### src/rtl/knn_vote_if.sv
// rtl/knn_vote_if.sv - handshake and data bundle between distance sorter, knn_vote and its consumer
interface knn_vote_if #(
    parameter int N = 8,
    parameter int W = 16
);
    logic         in_valid;
    logic         in_ready;
    logic [W-1:0] distance_in [N];
    logic [W-1:0] type_in     [N];
    logic         out_valid;
    logic         out_ready;
    logic [W-1:0] class_out;
    logic [W-1:0] votes_out;
    logic [W-1:0] dist_out;
    logic         no_vote;

    // Upstream sorter plus downstream consumer side
    modport master (
        output in_valid, distance_in, type_in, out_ready,
        input  in_ready, out_valid, class_out, votes_out, dist_out, no_vote
    );

    // Classifier side
    modport slave (
        input  in_valid, distance_in, type_in, out_ready,
        output in_ready, out_valid, class_out, votes_out, dist_out, no_vote
    );
endinterface

### src/rtl/knn_vote.sv
// rtl/knn_vote.sv - sequential K-nearest-neighbour majority vote with nearest-first tie-break
module knn_vote #(
    parameter int N = 8,
    parameter int W = 16,
    parameter int K = 3,
    parameter int C = 4
) (
    input  logic      clk,
    input  logic      rst,
    knn_vote_if.slave bus
);
    localparam int CW = $clog2(K + 1);
    localparam int FW = (K > 1) ? $clog2(K) : 1;
    localparam int SW = (C > 1) ? $clog2(C) : 1;

    typedef enum logic [1:0] {
        S_IDLE,
        S_COUNT,
        S_DECIDE,
        S_DONE
    } state_t;

    state_t        state_q;

    // Snapshot of the K nearest entries taken on the accept edge
    logic [W-1:0]  ent_dist_q [K];
    logic [W-1:0]  ent_type_q [K];

    // Per-class vote count, sorted position of first member and its distance
    logic [CW-1:0] cnt_q      [C];
    logic [FW-1:0] first_q    [C];
    logic [W-1:0]  fdist_q    [C];

    logic [FW-1:0] idx_q;
    logic [SW-1:0] cls_q;

    logic [CW-1:0] best_cnt_q;
    logic [FW-1:0] best_first_q;
    logic [SW-1:0] best_cls_q;
    logic [W-1:0]  best_dist_q;

    logic          in_ready_q;
    logic          out_valid_q;
    logic [W-1:0]  class_out_q;
    logic [W-1:0]  votes_out_q;
    logic [W-1:0]  dist_out_q;
    logic          no_vote_q;

    logic [W-1:0]  cur_type;
    logic          cur_legal;
    logic [SW-1:0] cur_cls;

    logic          take;
    logic [CW-1:0] best_cnt_d;
    logic [FW-1:0] best_first_d;
    logic [SW-1:0] best_cls_d;
    logic [W-1:0]  best_dist_d;

    logic          unused_tail;

    assign bus.in_ready  = in_ready_q;
    assign bus.out_valid = out_valid_q;
    assign bus.class_out = class_out_q;
    assign bus.votes_out = votes_out_q;
    assign bus.dist_out  = dist_out_q;
    assign bus.no_vote   = no_vote_q;

    // Decode the entry being counted this cycle; labels compare at full width
    always_comb begin
        cur_type  = ent_type_q[idx_q];
        cur_legal = (cur_type < W'(C));
        cur_cls   = cur_type[SW-1:0];
    end

    // Running best while scanning classes; later class wins ties only if its first member is nearer
    always_comb begin
        take = (cnt_q[cls_q] > best_cnt_q) ||
               ((cnt_q[cls_q] == best_cnt_q) && (cnt_q[cls_q] != '0) &&
                (first_q[cls_q] < best_first_q));
        best_cnt_d   = best_cnt_q;
        best_first_d = best_first_q;
        best_cls_d   = best_cls_q;
        best_dist_d  = best_dist_q;
        if (take) begin
            best_cnt_d   = cnt_q[cls_q];
            best_first_d = first_q[cls_q];
            best_cls_d   = cls_q;
            best_dist_d  = fdist_q[cls_q];
        end
    end

    // Entries beyond the K voters are never looked at
    always_comb begin
        unused_tail = 1'b0;
        for (int i = K; i < N; i++) begin
            unused_tail = unused_tail ^ (^bus.distance_in[i]) ^ (^bus.type_in[i]);
        end
    end

    // Control FSM with registered handshake and result outputs
    always_ff @(posedge clk or posedge rst) begin
        if (rst) begin
            state_q      <= S_IDLE;
            in_ready_q   <= 1'b1;
            out_valid_q  <= 1'b0;
            class_out_q  <= '0;
            votes_out_q  <= '0;
            dist_out_q   <= '0;
            no_vote_q    <= 1'b0;
            idx_q        <= '0;
            cls_q        <= '0;
            best_cnt_q   <= '0;
            best_first_q <= '0;
            best_cls_q   <= '0;
            best_dist_q  <= '0;
            for (int c = 0; c < C; c++) begin
                cnt_q[c]   <= '0;
                first_q[c] <= '0;
                fdist_q[c] <= '0;
            end
            for (int i = 0; i < K; i++) begin
                ent_dist_q[i] <= '0;
                ent_type_q[i] <= '0;
            end
        end else begin
            case (state_q)
                S_IDLE: begin
                    if (bus.in_valid && in_ready_q) begin
                        for (int i = 0; i < K; i++) begin
                            ent_dist_q[i] <= bus.distance_in[i];
                            ent_type_q[i] <= bus.type_in[i];
                        end
                        for (int c = 0; c < C; c++) begin
                            cnt_q[c]   <= '0;
                            first_q[c] <= '0;
                            fdist_q[c] <= '0;
                        end
                        idx_q      <= '0;
                        in_ready_q <= 1'b0;
                        state_q    <= S_COUNT;
                    end
                end
                S_COUNT: begin
                    if (cur_legal) begin
                        cnt_q[cur_cls] <= cnt_q[cur_cls] + CW'(1);
                        if (cnt_q[cur_cls] == '0) begin
                            first_q[cur_cls] <= idx_q;
                            fdist_q[cur_cls] <= ent_dist_q[idx_q];
                        end
                    end
                    if (idx_q == FW'(K - 1)) begin
                        cls_q        <= '0;
                        best_cnt_q   <= '0;
                        best_first_q <= '0;
                        best_cls_q   <= '0;
                        best_dist_q  <= '0;
                        state_q      <= S_DECIDE;
                    end else begin
                        idx_q <= idx_q + FW'(1);
                    end
                end
                S_DECIDE: begin
                    best_cnt_q   <= best_cnt_d;
                    best_first_q <= best_first_d;
                    best_cls_q   <= best_cls_d;
                    best_dist_q  <= best_dist_d;
                    if (cls_q == SW'(C - 1)) begin
                        if (best_cnt_d == '0) begin
                            class_out_q <= '0;
                            votes_out_q <= '0;
                            dist_out_q  <= '0;
                            no_vote_q   <= 1'b1;
                        end else begin
                            class_out_q <= W'(best_cls_d);
                            votes_out_q <= W'(best_cnt_d);
                            dist_out_q  <= best_dist_d;
                            no_vote_q   <= 1'b0;
                        end
                        out_valid_q <= 1'b1;
                        state_q     <= S_DONE;
                    end else begin
                        cls_q <= cls_q + SW'(1);
                    end
                end
                S_DONE: begin
                    if (bus.out_ready) begin
                        out_valid_q <= 1'b0;
                        in_ready_q  <= 1'b1;
                        state_q     <= S_IDLE;
                    end
                end
                default: begin
                    state_q <= S_IDLE;
                end
            endcase
        end
    end
endmodule

### src/flat_wrapper.sv
// flat-port wrapper written by rule: the top's interface ports become plain ports
module knn_vote_flat 
#(
    parameter int N = 8,
    parameter int W = 16,
    parameter int K = 3,
    parameter int C = 4
)
  (clk, rst, bus_in_valid, bus_distance_in, bus_type_in, bus_out_ready, bus_in_ready, bus_out_valid, bus_class_out, bus_votes_out, bus_dist_out, bus_no_vote);
  knn_vote_if #(.N(N), .W(W)) bus_i ();
  input  logic clk;
  input  logic rst;
  input wire logic [$bits(bus_i.in_valid)-1:0] bus_in_valid;
  input wire logic [$bits(bus_i.distance_in)-1:0] bus_distance_in;
  input wire logic [$bits(bus_i.type_in)-1:0] bus_type_in;
  input wire logic [$bits(bus_i.out_ready)-1:0] bus_out_ready;
  output wire logic [$bits(bus_i.in_ready)-1:0] bus_in_ready;
  output wire logic [$bits(bus_i.out_valid)-1:0] bus_out_valid;
  output wire logic [$bits(bus_i.class_out)-1:0] bus_class_out;
  output wire logic [$bits(bus_i.votes_out)-1:0] bus_votes_out;
  output wire logic [$bits(bus_i.dist_out)-1:0] bus_dist_out;
  output wire logic [$bits(bus_i.no_vote)-1:0] bus_no_vote;
  assign bus_i.in_valid = bus_in_valid;
  assign bus_i.distance_in = {>>{bus_distance_in}};
  assign bus_i.type_in = {>>{bus_type_in}};
  assign bus_i.out_ready = bus_out_ready;
  assign bus_in_ready = bus_i.in_ready;
  assign bus_out_valid = bus_i.out_valid;
  assign bus_class_out = bus_i.class_out;
  assign bus_votes_out = bus_i.votes_out;
  assign bus_dist_out = bus_i.dist_out;
  assign bus_no_vote = bus_i.no_vote;
  knn_vote #(.N(N), .W(W), .K(K), .C(C)) u_core (.clk(clk), .rst(rst), .bus(bus_i));
endmodule
### config.mk
export PLATFORM = asap7
export DESIGN_NAME = knn_vote_flat
export DESIGN_NICKNAME = d
export VERILOG_FILES = /design/src/rtl/knn_vote_if.sv /design/src/rtl/knn_vote.sv /design/src/flat_wrapper.sv
export SDC_FILE = /design/constraint.sdc
export NUM_CORES = 1
export LEC_CHECK = 0
export ABC_AREA = 1
export BUFFER_PORTS_ARGS = -buffer_cell BUFx2_ASAP7_75t_R
export CAP_MARGIN = 10
export CORE_MARGIN = 1.2
export CORE_UTILIZATION = 46
export CORNER = BC
export DETAILED_ROUTE_END_ITERATION = 7
export HOLD_SLACK_MARGIN = 12.0
export PLACE_DENSITY = 0.7
export REMOVE_ABC_BUFFERS = 1
export SLEW_MARGIN = 20
export SYNTH_ARGS = -nofsm -noshare
export SYNTH_HDL_FRONTEND = slang
export SYNTH_SLANG_ARGS = --single-unit
### constraint.sdc
# times in ps, capacitances in fF
create_clock -name clk -period 750 [get_ports clk]
set_clock_uncertainty 10 [all_clocks]
set_input_delay 75 -clock clk [delete_from_list [all_inputs] [get_ports clk]]
set_output_delay 75 -clock clk [all_outputs]
set_load 0.5 [all_outputs]
==> results.md, run 1 <==
- Via Count: roughly 14000
- Status: finished with violations
- CP Capture Point: u_core.fdist_q[35]
- Ratio of cells with drive above 1 in the final layout: 0.196
- Worst Path Arrival: 567 ps
- Crit Path Class: flop to flop
- Slew Limit Headroom: -0.152
- DP Wirelength: around 2800 um
- Nets@finish: approximately 2100
- Post-synthesis sequential area ratio: 0.410
- Leakage: ~0.12 uW
- Synth-to-layout area growth: 12.2%
- Drt first pass iters: 4
- CTS Buf Count: 14
- Period minus WS final: 519 ps
- Startpoint Class: flop
- # H-tree levels: 1
- Vias in the first global route: about 13000
- Yosys reg bits: between 200 and 250
- CP Max Fanout: 72
- Synth async-reset ratio: 1.00
- Number of distinct library cells after synthesis: 38
- Crit path depth: 10
- Wire per inst: 2.08 um
- Worst flop-to-flop path endpoint: u_core.fdist_q[35]
- Worst Tran Pin Value: 369 ps
- Internal: about 500 uW
- Top post-synthesis cells by area: DFFASRHQNx1 (41%), OAI21x1 (9.7%), NOR2x1 (8.8%)
- Top delay family on crit path: flip-flops
- Yosys top cell by area: DFFASRHQNx1
- Io pins: about 310
- Worst reg-to-reg path cell count: 10
- Die H: approximately 24 um
- Critical Path RT: roughly 800 ps
- Maximum clock frequency: slightly below 2000 MHz
- Logic pwr share: 0.060
- Psw: between 150 and 200 uW
- Buffers added on ports: about 120
- Core ar.: ~450 sq um
- Root buf cell: BUFx8
- Grt total ovfl: 0
- Yosys warns: 1
- Final RePlAce weighted congestion: approximately 0.54
- Tot Pwr: about 690 uW
- Hold Crit Class: input port to asynchronous set/reset pin
- Pwr dens: slightly below 3000 nW/um^2
- Critical Path Max Stage Delay: 115 ps
- Failing checks: max-slew violations
- N_diodes: 0
- Dominant synthesized flop cell: DFFASRHQNx1
- Row count: 78
- Post-route ant nets: 0
- Post-synth top area share: 0.410
- Post-Synthesis Cells: roughly 1500
- Worst vdd ir: 1.92 mV
- Final Util: 0.525
- Clock power share: 0.516
- CTS tree: built
- Layout fillers: 2289
- Critical-path cell list: NOR2x2, INVx3, OAI22x1, INVx3, AOI21x1, NOR2x1, AOI21x1, BUFx6f, OAI21x1, NAND2x2
- Clock-pin slew on the worst setup and hold paths: about 16 ps
- Mean Syn Cell Area: about 0.14 sq um
- Via density: between 6 and 7
- R2R Path Start: u_core.idx_q[1]
- Drt total wl: 4120 um
- DRC: 0
- Initial drt markers: between 300 and 400
- Pin count of the biggest net entering global routing: 94
- Clock Sinks: 227
- Total GRT Usage: 0.0884
- # Max-Cap Violations: 0
- Unrepaired setup endpoints after global routing: no
- Critical path buffers and inverters: 3
- Sw Share: 0.287
- Clock Path Buffers: 3
- Mapped cell area: approximately 210 sq um
- Tcrit/Tclk final: 0.692
- Sequential share of power: 0.424
- Commonest non-fill, non-tap cells in the layout: DFFASRHQNx1 (227), TIEHIx1 (227), NOR2x1 (210), BUFx2 (191), OAI21x1 (175)
- Slowest cell on crit path: DFFASRHQNx1
- Final setup viols: 0
- Worst setup EP type: flop
- Starting Density: 0.468
- Die area: 565 sq um
- Flop-to-flop setup slack: 231 ps
- Clock Latency Late Sink: about 66 ps
- Final hold vios: 0
- Crit path from: u_core.idx_q[1]
- Slew Viols, Final: 40
- Global-route wire length before repair: between 6000 and 7000 um
- Die X: 23.8 um
## Yosys cell counts, types with 2 or more instances
cell type	count
DFFASRHQNx1	227
NOR2x1	210
OAI21x1	175
INVx1	161
AO21x1	143
NAND2x1	122
BUFx2	85
AND3x1	48
AOI21x1	41
NAND3x2	40
NAND3x1	35
AND2x2	24
NAND2x2	22
BUFx3	19
OA21x2	19
AO221x1	16
AOI22x1	13
AND4x1	8
BUFx6f	8
OAI22x1	8
AOI211x1	7
BUFx12f	7
INVx2	6
BUFx4f	4
NOR2x2	4
OR2x2	3
AO32x1	2
INVx3	2
## state kept, by name (all words and copies together) (netlist names)
name and cells:
u_core.best_cls_q 2, u_core.cnt_q 8, u_core.bus.class_out 2, u_core.best_first_q 2, u_core.state_q 2, u_core.ent_dist_q 48
u_core.bus.out_valid 1, u_core.cls_q 2, u_core.best_cnt_q 2, u_core.bus.in_ready 1, u_core.bus.votes_out 2, u_core.fdist_q 64
u_core.first_q 8, u_core.best_dist_q 16, u_core.bus.no_vote 1, u_core.idx_q 2, u_core.ent_type_q 48, u_core.bus.dist_out 16
## per-layer routing
layer / track usage / vias up / wire, um
M1: - / 5169 / -
M2: 0.221 / 7617 / 1650
M3: 0.178 / 705 / 2010
M4: 0.0203 / 89 / 373
M5: 0.0125 / 0 / 88
M6: 0 / 0 / 0
M7: 0 / - / 0
## area by class of cell
class                      count  area (sq um)  share of cell area
multi-input combinational    945           105               0.444
sequential                   227          86.1               0.366
timing repair buffer         209          15.8              0.0671
tie                          255          11.2              0.0474
inverter                     170          7.65              0.0325
clock buffer                  18          4.77              0.0203
tap                          156          4.55              0.0193
clock inverter                 6         0.802             0.00341
## timing repair
action | in CTS | in global routing
setup buffers | 0 | 0
gates resized for setup | 0 | 0
endpoints found under the hold margin | 67 | 1
hold buffers | 67 | 1
## worst min path at each step
stage                           startpoint                      to  slack [ps]  cells after the start
finish                                 rst   u_core.ent_dist_q[27]          17                      2
global route          bus_distance_in[122]   u_core.ent_dist_q[42]          15                      3
CTS                       bus_type_in[113]   u_core.ent_type_q[33]          12                      2
detailed placement  u_core.best_first_q[0]  u_core.best_first_q[0]          29                      1
global placement    u_core.best_first_q[0]  u_core.best_first_q[0]          28                      1
floorplan           u_core.best_first_q[0]  u_core.best_first_q[0]          27                      1
## power by group through the flow
| stage | sequential, uW | clock [uW] | combinational, uW |
|---|---|---|---|
| 6_report | 293 | 356 | 41.5 |
| 5_1_grt | 292 | 371 | 44.5 |
| 4_1_cts | 293 | 359 | 40.8 |
| 3_5_place_dp | 300 | 0 | 33.1 |
| 3_3_place_gp | 300 | 0 | 33.2 |
| 2_1_floorplan | 305 | 0 | 18.4 |
## cell families after synthesis
| family | count (synthesis) | share of synthesized area |
|---|---|---|
| buf+inv | 295 | 0.0913 |
| xor+xnor | 1 | 0.000764 |
| flops | 227 | 0.410 |
| compound gates | 426 | 0.223 |
| simple gates | 518 | 0.275 |
| other cells | 2 | 0.000417 |
## per-stage QoR
| step | hold slack, ps | TNS [ps] | area [sq um] | setup WS, ps | instances |
|---|---|---|---|---|---|
| finish | 17.4 | 0 | 235 | 231 | 1986 |
| detailed placement | 28.6 | 0 | 225 | 300 | 1894 |
| global route | 15.3 | 0 | 235 | 275 | 1986 |
| floorplan | 26.8 | -1551 | 209 | -23.0 | 1597 |
| CTS | 12.2 | 0 | 235 | 297 | 1985 |
| global placement | 28.0 | 0 | 225 | 300 | 1894 |
No activity file was read; power rests on OpenSTA's default activity.
==> run 2: changes to the inputs <==
--- a/config.mk
+++ b/config.mk
@@ -5,7 +5,7 @@
 export SDC_FILE = /design/constraint.sdc
 export NUM_CORES = 1
 export LEC_CHECK = 0
-export ABC_AREA = 1
+export ABC_AREA = 0
 export BUFFER_PORTS_ARGS = -buffer_cell BUFx2_ASAP7_75t_R
 export CAP_MARGIN = 10
 export CORE_MARGIN = 1.2
@@ -13,7 +13,7 @@
 export CORNER = BC
 export DETAILED_ROUTE_END_ITERATION = 7
 export HOLD_SLACK_MARGIN = 12.0
-export PLACE_DENSITY = 0.7
+export PLACE_DENSITY = 0.72
 export REMOVE_ABC_BUFFERS = 1
 export SLEW_MARGIN = 20
 export SYNTH_ARGS = -nofsm -noshare
==> constraint.sdc (replaced) <==
# times in ps, capacitances in fF
create_clock -name clk -period 520 [get_ports clk]
set_clock_uncertainty 10 [all_clocks]
set_input_delay 52 -clock clk [delete_from_list [all_inputs] [get_ports clk]]
set_output_delay 52 -clock clk [all_outputs]
set_load 0.5 [all_outputs]
==> results.md, run 2 <==
- Clock Sinks: 227 (unchanged)
- Pwr dens: 18900 nW/um^2 (+540%)
- Commonest non-fill, non-tap cells in the layout: BUFx2 (432), DFFASRHQNx1 (227), TIEHIx1 (227), OA21x2 (178), NAND2x1 (160)
- Via Count: 13696 (+0.85%)
- Mean Syn Cell Area: 0.149 sq um (+4.1%)
- N_diodes: 0 (unchanged)
- Startpoint Class: flop
- Drt first pass iters: 5 (+1)
- Post-synth top cells: DFFASRHQNx1 (227), OA21x2 (178), NAND2x1 (160)
- Die area: 486 sq um (-14%)
- DP Wirelength: 2390 um (-15%)
- Initial drt markers: 395 (+5.3%)
- Critical Path RT: 568 ps (-231 ps)
- GR Util M3: 0.205 (+0.0271)
- # H-tree levels: 1 (unchanged)
- Drt total wl: 4060 um (-1.5%)
- Hold Crit Class: input port to flop
- Worst Path Arrival: 492 ps (-76 ps)
- Synth async-reset ratio: 1.00 (unchanged)
- CP Capture Point: u_core.fdist_q[4]
- Die X: 22.0 um (-7.2%)
- Unrepaired setup endpoints after global routing: no
- Mapped cell area: 178 sq um (-15%)
- Fraction of the mapped netlist area in adder cells: 0.00148 (+0.00148)
- Nets@finish: 2059 (-1.1%)
- Grt total ovfl: 0 (unchanged)
- Root buf cell: BUFx4
- Number of distinct library cells after synthesis: 44 (+16%)
- Top reg by flops: u_core.fdist_q
- Crit Path Class: flop to flop
- Main combinational cell family by area after synthesis: compound AO/OA/AOI/OAI gates
- Post-Synthesis Cells: 1194 (-19%)
- Min Hold Slack: 16.7 ps (-0.746 ps)
- M2 Usage GRT: 0.235 (+0.0139)
- Flop-to-flop setup slack: 76 ps (-155 ps)
- Worst reg-to-reg path cell count: 7 (-3)
- Post-synthesis xor/xnor area fraction: 0.00361 (+0.00285)
- GR Util M4: 0.0266 (+0.00634)
- CTS tree: built
- Final setup viols: 0 (unchanged)
- Post-synthesis sequential area ratio: 0.485 (+0.0746)
- Worst flop-to-flop path endpoint: u_core.fdist_q[4]
- Most common cell after layout, fill and taps aside: BUFx2
- Slew Limit Headroom: 0.140 (+0.292)
- Wire per inst: 2.07 um (-0.20%)
- Top post-synthesis cells by area: DFFASRHQNx1 (48%), OA21x2 (10%), NAND2x1 (7.9%)
- Final hold vios: 0 (unchanged)
- WL M2: 1470 um (-11%)
- Die H: 22.0 um (-7.2%)
- Post-cts sizing count: 0 (unchanged)
- Setup ws final: 75.9 ps (-155 ps)
- CTS Buf Count: 26 (+12)
- Count leader, synth: DFFASRHQNx1
- Tcrit/Tclk final: 0.854 (+0.162)
- Status: finished, final reports clean
- Pin count of the biggest net entering global routing: 103 (+9.6%)
- Clock Latency Late Sink: 75 ps (+10 ps)
- Yosys warns: 1 (unchanged)
- Total GRT Usage: 0.0995 (+0.0110)
- # Max-Cap Violations: 0 (unchanged)
- Clock-pin slew on the worst setup and hold paths: 13 ps (-3 ps)
- Post-synthesis compound-gate area fraction: 0.258 (+0.0357)
- Core ar.: 381 sq um (-15%)
- Final RePlAce weighted congestion: 0.538 (-0.24%)
- Starting Density: 0.466 (-0.00238)
- DRC: 0 (unchanged)
- Row count: 72 (-7.7%)
- Max reg flops: 64 (unchanged)
- Worst vdd ir: 7.11 mV (+270%)
- Synth-to-layout area growth: 26.1%
- Period minus WS final: 444 ps (-74.7 ps)
- Buffers added on ports: 122 (unchanged)
- Finished Cell Area: 224 sq um (-4.9%)
- R2R Path Start: u_core.idx_q[0]
- Placed Area: 194 sq um (-14%)
- Leakage: 0.111 uW (-8.5%)
- Yosys reg bits: 227 (unchanged)
- Crit path from: u_core.idx_q[0]
- Routed wire length on M4: 465 um (+25%)
- Post-route ant nets: 0 (unchanged)
- Clock Path Buffers: 3 (unchanged)
- Post-synth top area share: 0.485 (+0.0746)
- Dpl ws: 94.3 ps (-206 ps)
- Yosys top cell by area: DFFASRHQNx1
- Biggest regs: u_core.fdist_q: 64 flops, u_core.ent_dist_q: 48 flops, u_core.ent_type_q: 48 flops
- Via density: 6.99 (+2.2%)
- WL M3: 2010 um (+0.15%)
- Worst Tran Pin Value: 275 ps (-93.4 ps)
- Global-route wire length before repair: 6420 um (-3.8%)
- Slew Viols, Final: 0 (-100%)
- Vias in the first global route: 12451 (-3.1%)
- Maximum clock frequency: 2250 MHz (+17%)
- CP Max Fanout: 50 (-31%)
- Dominant synthesized flop cell: DFFASRHQNx1
- Worst setup EP type: flop
- Io pins: 311 (unchanged)
- Global routing's busiest layer: M2
- Ratio of cells with drive above 1 in the final layout: 0.443 (+0.248)
- Simple-Gate Fraction of Synth Area: 0.184 (-0.0910)
-- run 2: layout make-up --
type                       instances  area (sq um)
clock inverter                     1        0.0729
tie                              255          11.2
clock buffer                      44          7.22
timing repair buffer             439          32.8
tap                              144          4.20
fill                            1818           157
inverter                          66          2.96
multi-input combinational        784          79.5
sequential                       227          86.1
-- run 2: stage by stage --
step	setup TNS [ps]	power [uW]	cells	util
2_1_floorplan	-27356	3200	1332	-
3_3_place_gp	0	3410	1609	0.509
3_5_place_dp	0	3440	1611	0.510
4_1_cts	0	4210	1954	0.587
5_1_grt	0	4370	1960	0.588
6_report	0	4230	1960	0.588
-- run 2: where the power goes --
part	leakage, uW	switching, uW	internal, uW
Sequential	0.0266	251	1110
Combinational	0.0776	1080	1190
Clock	0.00632	237	358
Total	0.111	1570	2660
-- run 2: cells by family after synthesis --
logic type	after synthesis
AOI/OAI and AO/OA	413
buffers and inverters	181
adders and majority gates	2
and+or+nand+nor	365
xor gates and xnor gates	4
other	2
DFF	227
-- run 2: metal layers --
layer,part of all wire,up-vias
M7,0,-
M1,-,5017
M6,0,0
M3,0.50,949
M4,0.11,130
M2,0.36,7600
M5,0.028,0
-- run 2: worst min path at each step --
| stage | start | end | slack [ps] | depth (start not counted) |
|---|---|---|---|---|
| 6_report | bus_type_in[94] | u_core.ent_type_q[14] | 17 | 5 |
| 3_5_place_dp | u_core.fdist_q[27] | u_core.fdist_q[27] | 31 | 1 |
| 2_1_floorplan | u_core.fdist_q[16] | u_core.fdist_q[16] | 30 | 1 |
| 5_1_grt | bus_type_in[90] | u_core.ent_type_q[10] | 12 | 5 |
| 4_1_cts | bus_type_in[121] | u_core.ent_type_q[41] | 12 | 5 |
| 3_3_place_gp | u_core.fdist_q[26] | u_core.fdist_q[26] | 30 | 1 |
-- run 2: critical path, cell delays in order (launching register included) --
cell	delay [ps]
DFFASRHQNx1	89
INVx2	76
AND5x1	46
AOI221x1	29
AOI221x1	34
OA31x2	74
OAI21x1	16
OA21x2	19
-- run 2: what timing repair did --
item | 4_1_cts | 5_1_grt
hold buffers | 298 | 6
setup buffers | 0 | 0
hold endpoints to repair | 153 | 6
